**src/rtl/burst_pi_pkg.sv**
```systemverilog
// Shared types and helpers for the chroma burst PI loop filter.
// State encoding, widths and the signed clamp used by the datapath.
package burst_pi_pkg;

  typedef enum logic [1:0] {
    S_IDLE,
    S_AVG,
    S_PI,
    S_OUT
  } state_e;

  localparam int SAT_W = 96;
  localparam int CNT_W = 16;

  // Clamp to the symmetric range +/-(2^(n-1)-1).
  function automatic logic signed [SAT_W-1:0] sat_signed(
    input logic signed [SAT_W-1:0] v,
    input int                      n
  );
    logic signed [SAT_W-1:0] lim;
    lim = {{(SAT_W-1){1'b0}}, 1'b1};
    lim = lim <<< (n - 1);
    lim = lim - SAT_W'(1);
    if (v > lim)
      return lim;
    else if (v < -lim)
      return -lim;
    else
      return v;
  endfunction

endpackage

```
**src/rtl/burst_accumulator.sv**
```systemverilog
// Burst edge detect, saturating error accumulator and snapshot.
// A burst touched by freeze is discarded at its falling edge.
module burst_accumulator
  import burst_pi_pkg::*;
#(
  parameter int ERR_W = 12,
  parameter int ACC_W = 24
) (
  input  logic                    clk,
  input  logic                    rst,
  input  logic                    i_burst,
  input  logic                    i_freeze,
  input  logic                    i_idle,
  input  logic signed [ERR_W-1:0] i_err,
  output logic                    o_snap,
  output logic signed [ACC_W-1:0] o_acc,
  output logic        [CNT_W-1:0] o_cnt
);

  logic                    r_burst_d;
  logic                    r_taint;
  logic signed [ACC_W-1:0] r_acc;
  logic        [CNT_W-1:0] r_cnt;
  logic signed [ACC_W-1:0] r_snap_acc;
  logic        [CNT_W-1:0] r_snap_cnt;

  logic                    w_rise;
  logic                    w_fall;
  logic        [ACC_W-1:0] w_ext;
  logic        [ACC_W:0]   w_sum;
  logic signed [ACC_W-1:0] w_acc_sat;
  logic        [CNT_W-1:0] w_cnt_inc;

  assign w_rise = i_burst & ~r_burst_d;
  assign w_fall = ~i_burst & r_burst_d;

  assign w_ext = {{(ACC_W-ERR_W){i_err[ERR_W-1]}}, i_err};
  assign w_sum = {w_ext[ACC_W-1], w_ext}
               + {r_acc[ACC_W-1], r_acc};

  always_comb begin
    w_acc_sat = w_sum[ACC_W-1:0];
    if (w_sum[ACC_W] != w_sum[ACC_W-1])
      w_acc_sat = w_sum[ACC_W]
                ? {1'b1, {(ACC_W-1){1'b0}}}
                : {1'b0, {(ACC_W-1){1'b1}}};
  end

  assign w_cnt_inc = (r_cnt == '1) ? r_cnt
                   : r_cnt + CNT_W'(1);

  assign o_snap = w_fall & ~i_freeze
                & ~r_taint & i_idle;

  always_ff @(posedge clk) begin
    if (rst) begin
      r_burst_d <= 1'b0;
      r_taint   <= 1'b0;
      r_acc     <= '0;
      r_cnt     <= '0;
    end else begin
      r_burst_d <= i_burst;
      if (w_rise)
        r_taint <= i_freeze;
      else if (i_burst && i_freeze)
        r_taint <= 1'b1;
      if (!i_freeze) begin
        if (w_rise) begin
          r_acc <= $signed(w_ext);
          r_cnt <= CNT_W'(1);
        end else if (i_burst) begin
          r_acc <= w_acc_sat;
          r_cnt <= w_cnt_inc;
        end
      end
    end
  end

  always_ff @(posedge clk) begin
    if (rst) begin
      r_snap_acc <= '0;
      r_snap_cnt <= '0;
    end else if (o_snap) begin
      r_snap_acc <= r_acc;
      r_snap_cnt <= r_cnt;
    end
  end

  assign o_acc = r_snap_acc;
  assign o_cnt = r_snap_cnt;

endmodule

```
**src/rtl/burst_pi_loop_filter.sv**
```systemverilog
// PI loop filter for the chroma burst PLL: burst average, PI, NCO offset.
// Optional lock detector built when BURST_PI_LOCK_DETECT_EN is defined.
module burst_pi_loop_filter
  import burst_pi_pkg::*;
#(
  parameter int ERR_W       = 12,
  parameter int OUT_W       = 32,
  parameter int ACC_W       = 24,
  parameter int AVG_SHIFT   = 4,
  parameter int MIN_SAMPLES = 8,
  parameter int LOCK_THRESH = 64,
  parameter int LOCK_LINES  = 16
) (
  input  logic                    clk,
  input  logic                    rst,
  input  logic                    burst_active,
  input  logic signed [ERR_W-1:0] error_in,
  input  logic        [4:0]       kp_shift,
  input  logic        [4:0]       ki_shift,
  input  logic                    freeze,
  output logic signed [OUT_W-1:0] offset_out,
  output logic                    offset_valid,
  output logic                    sat_flag,
  output logic                    locked
);

  state_e r_state;
  state_e w_state_nxt;

  logic w_idle;
  logic w_ld_avg;
  logic w_ld_pi;
  logic w_ld_out;

  logic                    w_snap;
  logic signed [ACC_W-1:0] w_snap_acc;
  logic        [CNT_W-1:0] w_snap_cnt;
  logic                    w_cnt_ok;

  logic signed [ACC_W-1:0] r_err_avg;
  logic signed [OUT_W-1:0] r_integ;
  logic                    r_isat;
  logic signed [SAT_W-1:0] r_p;
  logic signed [OUT_W-1:0] r_offset;
  logic                    r_valid;
  logic                    r_sat;

  logic signed [SAT_W-1:0] w_iterm;
  logic signed [SAT_W-1:0] w_isum;
  logic signed [SAT_W-1:0] w_inext;
  logic signed [SAT_W-1:0] w_pterm;
  logic signed [SAT_W-1:0] w_osum;
  logic signed [SAT_W-1:0] w_onext;

  burst_accumulator #(
    .ERR_W (ERR_W),
    .ACC_W (ACC_W)
  ) u_acc (
    .clk      (clk),
    .rst      (rst),
    .i_burst  (burst_active),
    .i_freeze (freeze),
    .i_idle   (w_idle),
    .i_err    (error_in),
    .o_snap   (w_snap),
    .o_acc    (w_snap_acc),
    .o_cnt    (w_snap_cnt)
  );

  assign w_cnt_ok = (w_snap_cnt >= CNT_W'(MIN_SAMPLES));

  always_ff @(posedge clk) begin
    if (rst)
      r_state <= S_IDLE;
    else
      r_state <= w_state_nxt;
  end

  always_comb begin
    w_state_nxt = r_state;
    unique case (r_state)
      S_IDLE: if (w_snap) w_state_nxt = S_AVG;
      S_AVG:  w_state_nxt = w_cnt_ok ? S_PI : S_IDLE;
      S_PI:   w_state_nxt = S_OUT;
      S_OUT:  w_state_nxt = S_IDLE;
    endcase
  end

  always_comb begin
    w_idle   = 1'b0;
    w_ld_avg = 1'b0;
    w_ld_pi  = 1'b0;
    w_ld_out = 1'b0;
    unique case (r_state)
      S_IDLE: w_idle   = 1'b1;
      S_AVG:  w_ld_avg = w_cnt_ok;
      S_PI:   w_ld_pi  = 1'b1;
      S_OUT:  w_ld_out = 1'b1;
    endcase
  end

  // All PI math runs in SAT_W bits so no shift of err_avg can overflow.
  assign w_iterm = SAT_W'(r_err_avg) <<< ki_shift;
  assign w_pterm = SAT_W'(r_err_avg) <<< kp_shift;
  assign w_isum  = SAT_W'(r_integ) + w_iterm;
  assign w_inext = sat_signed(w_isum, OUT_W);
  assign w_osum  = SAT_W'(r_integ) + r_p;
  assign w_onext = sat_signed(w_osum, OUT_W);

  always_ff @(posedge clk) begin
    if (rst) begin
      r_err_avg <= '0;
      r_integ   <= '0;
      r_isat    <= 1'b0;
      r_p       <= '0;
    end else begin
      if (w_ld_avg)
        r_err_avg <= w_snap_acc >>> AVG_SHIFT;
      if (w_ld_pi) begin
        r_integ <= OUT_W'(w_inext);
        r_isat  <= (w_inext != w_isum);
        r_p     <= w_pterm;
      end
    end
  end

  always_ff @(posedge clk) begin
    if (rst) begin
      r_offset <= '0;
      r_valid  <= 1'b0;
      r_sat    <= 1'b0;
    end else begin
      r_valid <= w_ld_out;
      if (w_ld_out) begin
        r_offset <= OUT_W'(w_onext);
        r_sat    <= r_isat | (w_onext != w_osum);
      end
    end
  end

  assign offset_out   = r_offset;
  assign offset_valid = r_valid;
  assign sat_flag     = r_sat;

`ifdef BURST_PI_LOCK_DETECT_EN
  localparam int LK_W = $clog2(LOCK_LINES + 1);

  logic [LK_W-1:0] r_lock_cnt;
  logic            r_locked;
  logic [LK_W-1:0] w_lock_nxt;
  logic            w_in_lock;

  assign w_in_lock =
    (r_err_avg <= $signed(ACC_W'(LOCK_THRESH))) &&
    (r_err_avg >= -$signed(ACC_W'(LOCK_THRESH)));

  assign w_lock_nxt =
    (r_lock_cnt == LK_W'(LOCK_LINES)) ? r_lock_cnt
                                      : r_lock_cnt + LK_W'(1);

  always_ff @(posedge clk) begin
    if (rst) begin
      r_lock_cnt <= '0;
      r_locked   <= 1'b0;
    end else if (w_ld_out) begin
      if (w_in_lock) begin
        r_lock_cnt <= w_lock_nxt;
        r_locked   <= (w_lock_nxt == LK_W'(LOCK_LINES));
      end else begin
        r_lock_cnt <= '0;
        r_locked   <= 1'b0;
      end
    end
  end

  assign locked = r_locked;
`else
  assign locked = 1'b0;
`endif

endmodule
```
**config.mk**
```make
export PLATFORM = asap7
export DESIGN_NAME = burst_pi_loop_filter
export DESIGN_NICKNAME = d
export VERILOG_FILES = /design/src/rtl/burst_pi_pkg.sv /design/src/rtl/burst_accumulator.sv /design/src/rtl/burst_pi_loop_filter.sv
export SDC_FILE = /design/constraint.sdc
export NUM_CORES = 1
export LEC_CHECK = 0
export BUFFER_PORTS_ARGS = -buffer_cell BUFx2_ASAP7_75t_R
export CORE_ASPECT_RATIO = 1.25
export CORE_MARGIN = 2.5
export CORE_UTILIZATION = 26
export CORNER = BC
export DETAILED_ROUTE_END_ITERATION = 8
export PLACE_DENSITY = 0.52
export RECOVER_POWER = 25
export SLEW_MARGIN = 0
export SYNTH_ARGS = -nofsm -noshare
export SYNTH_HDL_FRONTEND = slang
export SYNTH_SLANG_ARGS = --single-unit
```
**constraint.sdc**
```tcl
# times in ps, capacitances in fF
create_clock -name clk -period 1274 [get_ports clk]
set_clock_uncertainty 15 [all_clocks]
set_input_delay 191.1 -clock clk [delete_from_list [all_inputs] [get_ports clk]]
set_output_delay 191.1 -clock clk [all_outputs]
set_load 0.5 [all_outputs]
```
==> results of run 1 <==
## power by group
| group | total (mW) | internal [mW] | leakage (nW) | switching [mW] |
|---|---|---|---|---|
| clock network | 0.217 | 0.108 | 5.41 | 0.109 |
| registers | 0.277 | 0.264 | 35.4 | 0.0130 |
| logic | 0.244 | 0.114 | 205 | 0.129 |
| total | 0.738 | 0.486 | 246 | 0.252 |
## state kept, by name, indices dropped and copies added (netlist names)
register	flops
r_p	51
offset_out	32
r_integ	32
u_acc.r_acc	24
r_err_avg	20
u_acc.o_acc	20
u_acc.r_cnt	16
u_acc.o_cnt	13
r_state	2
offset_valid	1
r_isat	1
sat_flag	1
u_acc.r_burst_d	1
u_acc.r_taint	1
## how the worst max path moves through the flow
| stage | startpoint | end | cells after the start |
|---|---|---|---|
| 5_1_grt | ki_shift[3] | r_integ[0]$_SDFFE_PP0P_ | 23 |
| 3_5_place_dp | ki_shift[3] | r_integ[0]$_SDFFE_PP0P_ | 23 |
| 3_3_place_gp | ki_shift[3] | r_integ[0]$_SDFFE_PP0P_ | 23 |
| 2_1_floorplan | ki_shift[4] | r_integ[1]$_SDFFE_PP0P_ | 27 |
| 4_1_cts | ki_shift[3] | r_integ[0]$_SDFFE_PP0P_ | 23 |
| 6_report | ki_shift[3] | r_integ[0]$_SDFFE_PP0P_ | 23 |
## stage by stage
stage	total power, mW	setup WS (ps)	std cells	util, %	instance area (sq um)
finish	0.738	285	3184	26.7	353
floorplan	0.501	453	2941	-	348
detailed placement	0.528	237	3158	26.2	347
global placement	0.527	238	3158	26.2	347
global route	0.758	281	3184	26.7	353
CTS	0.740	311	3184	26.7	354
## final cells by class
class,instances,area (sq um)
clock buffer,18,4.68
clock inverter,8,1.60
fill,6073,970
inverter,221,9.71
multi-input combinational,2274,258
sequential,215,62.7
tap,376,11.0
tie,1,0.0437
timing repair buffer,71,5.34
## layout by cell type, fill, tap and decap left out, drive strengths merged, types with 6 or more instances in the layout
cell type	count
OR5	26
AO32	30
AOI21	62
AND2	179
NOR3	24
NAND2	240
AO31	20
NAND3	11
AOI211	31
AND3	83
DFFHQN	215
OA22	14
OA21	146
FA	6
OR2	77
AOI221	36
OA211	217
AO22	28
INV	226
AOI22	19
AO21	254
OAI22	23
OR4	40
OR3	123
XOR2	58
AND5	23
OAI21	79
AO211	15
OA31	13
BUF	89
NOR2	80
AND4	52
AO221	26
OA33	11
XNOR2	162
MAJ	56
## cell families after synthesis
| group | count (synthesis) |
|---|---|
| buffers and inverters | 451 |
| AND/OR/NAND/NOR | 958 |
| adder cells (fa/ha/maj) | 62 |
| XOR/XNOR | 220 |
| other | 1 |
| flip-flops | 215 |
| AO/OA/AOI/OAI | 1034 |
## metal layers
metal  GRT usage (%)  wire (um)  vias up
M7                 0          0        -
M6                 0          0        0
M5              1.49        341        0
M4             0.946        556      156
M3              14.8       5330     1206
M2              13.9       3730    15500
M1                 -          -    10400
==> impl_metrics.csv, run 1 <==
group,metric,value,unit
yosys,synth-seq-area-share,18.0,%
worst_setup_path,arrival,1034,ps
final_layout,syn_to_final_growth,1.43,%
timing,hold_viol,0,
routing,drcViolationCount,0,
worst_setup_path,cp_cell_sequence,"BUFx2 > INVx1 > OA211x2 > OR3x1 > AO32x1 > AND2x2 > AO33x2 > OA22x2 > AOI211x1 > NAND2x2 > AO21x1 > OA21x2 > AO21x1 > AO32x1 > INVx1 > FAx1 > INVx1 > OR5x1 > OR5x1 > OR4x1 > OR5x1 > AO221x1 > OA211x2",
yosys,synth_top_area_share,18.0,%
pwr,p_per_area,2090,nW/um^2
timing,slew_headroom,-13.6,%
hold_path,hold_start,"u_acc.r_acc[23]$_SDFFE_PP0P_",
cts,clock_path_buffers,3,
timing,final-setup-viol-count,0,
timing,whs,25.4,ps
worst_setup_path,r2r_slack,479,ps
worst_setup_path,slowest_stage,"INVx1",
cts,worstSkewPairLatency,67,ps
hold_path,holdPathStages,1,
pwr,vdd_ir_drop_max,1.15,mV
worst_setup_path,critPathLaunchType,"input pin",
cts,cts_tree,"done",
global_route,grt_usage,6.51,%
cts,cts_root_buf,"BUFx8",
cts,clk_pin_slew,13,ps
yosys,yosys_register_bits,215,
hold_path,min_to,"u_acc.r_acc[23]$_SDFFE_PP0P_",
timing,fmax,1010,MHz
routing,ant_nets,0,
routing,wl,9970,um
cts,cts.sink_count,215,
yosys,synth_simple_gate_area_share,25.7,%
worst_setup_path,rr_startpoint,"r_err_avg[19]$_SDFFE_PP0P_",
cts,cts_made_buffers,15,
final_layout,nets,2831,
yosys,yosys.area.top_type,"DFFHQNx1",
placed_design,hpwlAfterDp,7950,um
routing,drt_iter0_drc,750,
yosys,ys_warn_count,1,
routing,via_per_inst,8.54,
floorplanning,die_area,1730,sq um
floorplanning,chipWidth,37.7,um
yosys,syn_inst,2941,
yosys,synth-async-reset-ratio,0,%
final_layout,diodes,0,
global_route,grt_pass1_wl,14400,um
worst_setup_path,cp_max_fo,42,
floorplanning,ios,61,
cts,ctsResizeCount,0,
global_route,overflow,0,
yosys,synth-xor-area-share,10.1,%
yosys,avgSynthCellArea,0.118,sq um
cts,htreeDepth,1,
worst_setup_path,cp_top_family,"compound AO/OA/AOI/OAI gates",
yosys,yosys-top-cells-area,"DFFHQNx1 18%, XNOR2x2 7.3%, OA211x2 7.3%",
timing,worstMarginPinSlew,364,ps
timing,rsz0062_at_grt,"no",
yosys,synthDistinctLibCells,50,
yosys,synth_commonest_cells,"254 x AO21x1, 238 x NAND2x1, 220 x INVx1",
yosys,synth_nets,2973,
floorplanning,rows,150,
final_layout,drive_gt1_share,38.5,%
worst_setup_path,crit_path_end_kind,"flop",
timing,final.min_clock_period,989,ps
cts,postCtsHoldBufs,0,
routing,vias,27200,
global_route,grt_pass1_vias,23500,
yosys,synth_most_common_cell,"AO21x1",
placed_design,port_buffers,59,
worst_setup_path,max_stage_delay,93,ps
flow_run,cap_violations,1,
cts,postCtsSetupBuffers,0,
placed_design,gp_congestion,0.610,
worst_setup_path,ff2ff_path_depth,22,
yosys,synthAdderAreaFrac,2.46,%
worst_setup_path,cp.buffers_inverters,4,
floorplanning,start_util,26.3,%
timing,slew_viol_final,80,
global_route,grt_max_degree,80,
routing,first_pass_iters,4,
yosys,synthesis.area,348,sq um
worst_setup_path,reg2reg_to,"r_integ[0]$_SDFFE_PP0P_",
pwr,p_leak,246,nW
routing,wl_per_cell,3.13,um
outcome,violations,"max-capacitance violations, max-slew violations",
timing,setup-tns-final,0,ps
hold_path,hold_path_class,"flop to flop",
timing,finalCritPeriodShare,77.6,%
worst_setup_path,crit_type,"input pin to flop",
worst_setup_path,cp.required,1320,ps
yosys,synth_ff_type,"DFFHQNx1",
floorplanning,core_area,1320,sq um
floorplanning,die-height,45.9,um
yosys,synth_comb_area_leader,"compound AO/OA/AOI/OAI gates",
yosys,synth-compound-area-share,35.9,%
outcome,status,"finished, violations left",
Power figures use the tool's default switching activity.
==> inputs of run 2 (changes only) <==
--- a/config.mk
+++ b/config.mk
@@ -11,7 +11,7 @@
 export CORE_UTILIZATION = 26
 export CORNER = BC
 export DETAILED_ROUTE_END_ITERATION = 8
-export PLACE_DENSITY = 0.52
+export PLACE_DENSITY = 0.54
 export RECOVER_POWER = 25
 export SLEW_MARGIN = 0
 export SYNTH_ARGS = -nofsm -noshare
==> constraint.sdc (replaced) <==
# times in ps, capacitances in fF
create_clock -name clk -period 795 [get_ports clk]
set_clock_uncertainty 15 [all_clocks]
set_input_delay 119.25 -clock clk [delete_from_list [all_inputs] [get_ports clk]]
set_output_delay 119.25 -clock clk [all_outputs]
set_load 0.5 [all_outputs]
==> impl_metrics.csv, run 2 (synthesized netlist as in run 1, its figures left out) <==
group,metric,value,unit
placed_design,placed_area,354,sq um
routing,via_per_inst,8.43,
flow_run,cap_violations,1,
timing,fmax,1370,MHz
timing,setup_ws,63.0,ps
placed_design,dp_slack,14.1,ps
pwr,vdd_ir_drop_max,1.56,mV
timing,slew_viol_final,93,
final_layout,regMostFlops,"r_p",
floorplanning,core_area,1320,sq um
final_layout,nets,2897,
timing,worstMarginPinSlew,433,ps
global_route,grt_max_degree,93,
cts,worstSkewPairLatency,66,ps
floorplanning,rows,150,
worst_setup_path,critPathLaunchType,"input pin",
final_layout,postLayoutCellArea,359,sq um
worst_setup_path,crit_type,"input pin to flop",
routing,wl_m4,501,um
timing,finalCritPeriodShare,92.1,%
routing,wl_per_cell,3.06,um
outcome,status,"finished, violations left",
routing,wl_m2,3670,um
routing,first_pass_iters,4,
cts,clk_pin_slew,12,ps
cts,clock_path_buffers,3,
routing,top_layer_used,"M6",
final_layout,diodes,0,
routing,drcViolationCount,0,
routing,dr_wl_m3,5490,um
placed_design,gp_congestion,0.616,
final_layout,final_cell_mix,"254 x AO21x1, 238 x NAND2x1, 218 x INVx1",
floorplanning,ios,61,
cts,cts.sink_count,215,
final_layout,drive_gt1_share,39.9,%
cts,cts_tree,"done",
timing,setup-tns-final,0,ps
floorplanning,start_util,26.3,%
worst_setup_path,slowest_stage,"OR5x1",
timing,rsz0062_at_grt,"no",
routing,wl,9950,um
worst_setup_path,max_stage_delay,56,ps
global_route,overflow,0,
hold_path,hold_path_class,"flop to flop",
worst_setup_path,cp_max_fo,12,
routing,ant_nets,0,
cts,postCtsHoldBufs,0,
worst_setup_path,cp.required,827,ps
cts,cts_root_buf,"BUFx8",
final_layout,fin_cells,3249,
floorplanning,die-height,45.9,um
timing,slew_headroom,-35.2,%
placed_design,port_buffers,59,
floorplanning,die_area,1730,sq um
timing,final-setup-viol-count,0,
final_layout,syn_to_final_growth,3.07,%
cts,postCtsSetupBuffers,0,
timing,final.min_clock_period,732,ps
final_layout,layout_commonest_cell,"AO21x1",
routing,vias,27400,
floorplanning,chipWidth,37.7,um
global_route,grt_usage,6.52,%
outcome,violations,"max-capacitance violations, max-slew violations",
pwr,p_per_area,3260,nW/um^2
routing,drt_iter0_drc,734,
worst_setup_path,arrival,764,ps
placed_design,hpwlAfterDp,8120,um
pwr,p_leak,253,nW
cts,ctsResizeCount,0,
cts,cts_made_buffers,14,
timing,hold_viol,0,
final_layout,n_fill_cell,6029,
final_layout,largest_reg_flops,51,
global_route,grt_pass1_wl,14400,um
global_route,grt_pass1_vias,23800,
worst_setup_path,crit_path_end_kind,"flop",
worst_setup_path,cp_cell_sequence,"BUFx2 > INVx1 > OA211x2 > OR3x1 > AO32x1 > AND2x2 > AO33x2 > OA22x2 > AOI211x1 > NAND2x2 > AO21x1 > OA21x2 > AO21x1 > AO32x1 > INVx1 > FAx1 > INVx1 > OR5x1 > OR5x1 > OR4x1 > OR5x1 > BUFx3 > AO21x1 > AOI221x1",
cts,htreeDepth,1,
placed_design,dp_cells,3225,
-- run 2: cell count changes in the layout (fill, tap and decap cells not counted), sizes merged --
cell     before  now
INV         226  224
CKINVDC       3    0
BUF          89  159
-- run 2: where the power goes --
| part | switching [mW] | internal, mW |
|---|---|---|
| Clock | 0.155 | 0.175 |
| Sequential | 0.0198 | 0.424 |
| Combinational | 0.210 | 0.189 |
| Total | 0.385 | 0.787 |
-- run 2: through the flow --
stage | utilization (%) | total power, mW | hold slack (ps)
4_1_cts | 27.2 | 1.17 | 26.1
3_5_place_dp | 26.7 | 0.853 | 25.3
2_1_floorplan | - | 0.802 | 24.0
3_3_place_gp | 26.7 | 0.852 | 25.5
6_report | 27.1 | 1.17 | 25.9
5_1_grt | 27.1 | 1.20 | 28.0
-- run 2: layout make-up --
| class | instances | area, sq um | share of cell area, % |
|---|---|---|---|
| Timing Repair Buffer | 138 | 12.0 | 3.35 |
| Tap cell | 376 | 11.0 | 3.05 |
| Clock buffer | 21 | 5.02 | 1.40 |
| Inverter | 221 | 9.71 | 2.70 |
| Tie cell | 1 | 0.0437 | 0.0122 |
| Multi-Input combinational cell | 2274 | 258 | 71.9 |
| Sequential cell | 215 | 62.7 | 17.5 |
| Clock inverter | 3 | 0.292 | 0.0812 |
-- run 2: final timing paths --
check	cells past startpoint	slack [ps]	from	endpoint
min	1	26	u_acc.r_acc[23]$_SDFFE_PP0P_	u_acc.r_acc[23]$_SDFFE_PP0P_
max reg2reg	23	80	r_err_avg[19]$_SDFFE_PP0P_	r_integ[3]$_SDFFE_PP0P_
min reg2reg	1	26	u_acc.r_acc[23]$_SDFFE_PP0P_	u_acc.r_acc[23]$_SDFFE_PP0P_
max	24	63	ki_shift[3]	r_integ[3]$_SDFFE_PP0P_
-- run 2: worst max-delay path, delay by kind of cell --
family / cells / cell delay [ps]
AO/OA/AOI/OAI: 11 / 266
AND/OR/NAND/NOR: 7 / 211
buffers and inverters: 5 / 105
adder cells (fa/ha/maj): 1 / 43
-- run 2: layer usage --
metal | track usage (%) | vias to the layer above
M7 | 0 | -
M6 | 0 | 0
M5 | 1.21 | 2
M4 | 0.957 | 145
M3 | 15.3 | 1095
M2 | 13.5 | 15600
M1 | - | 10500
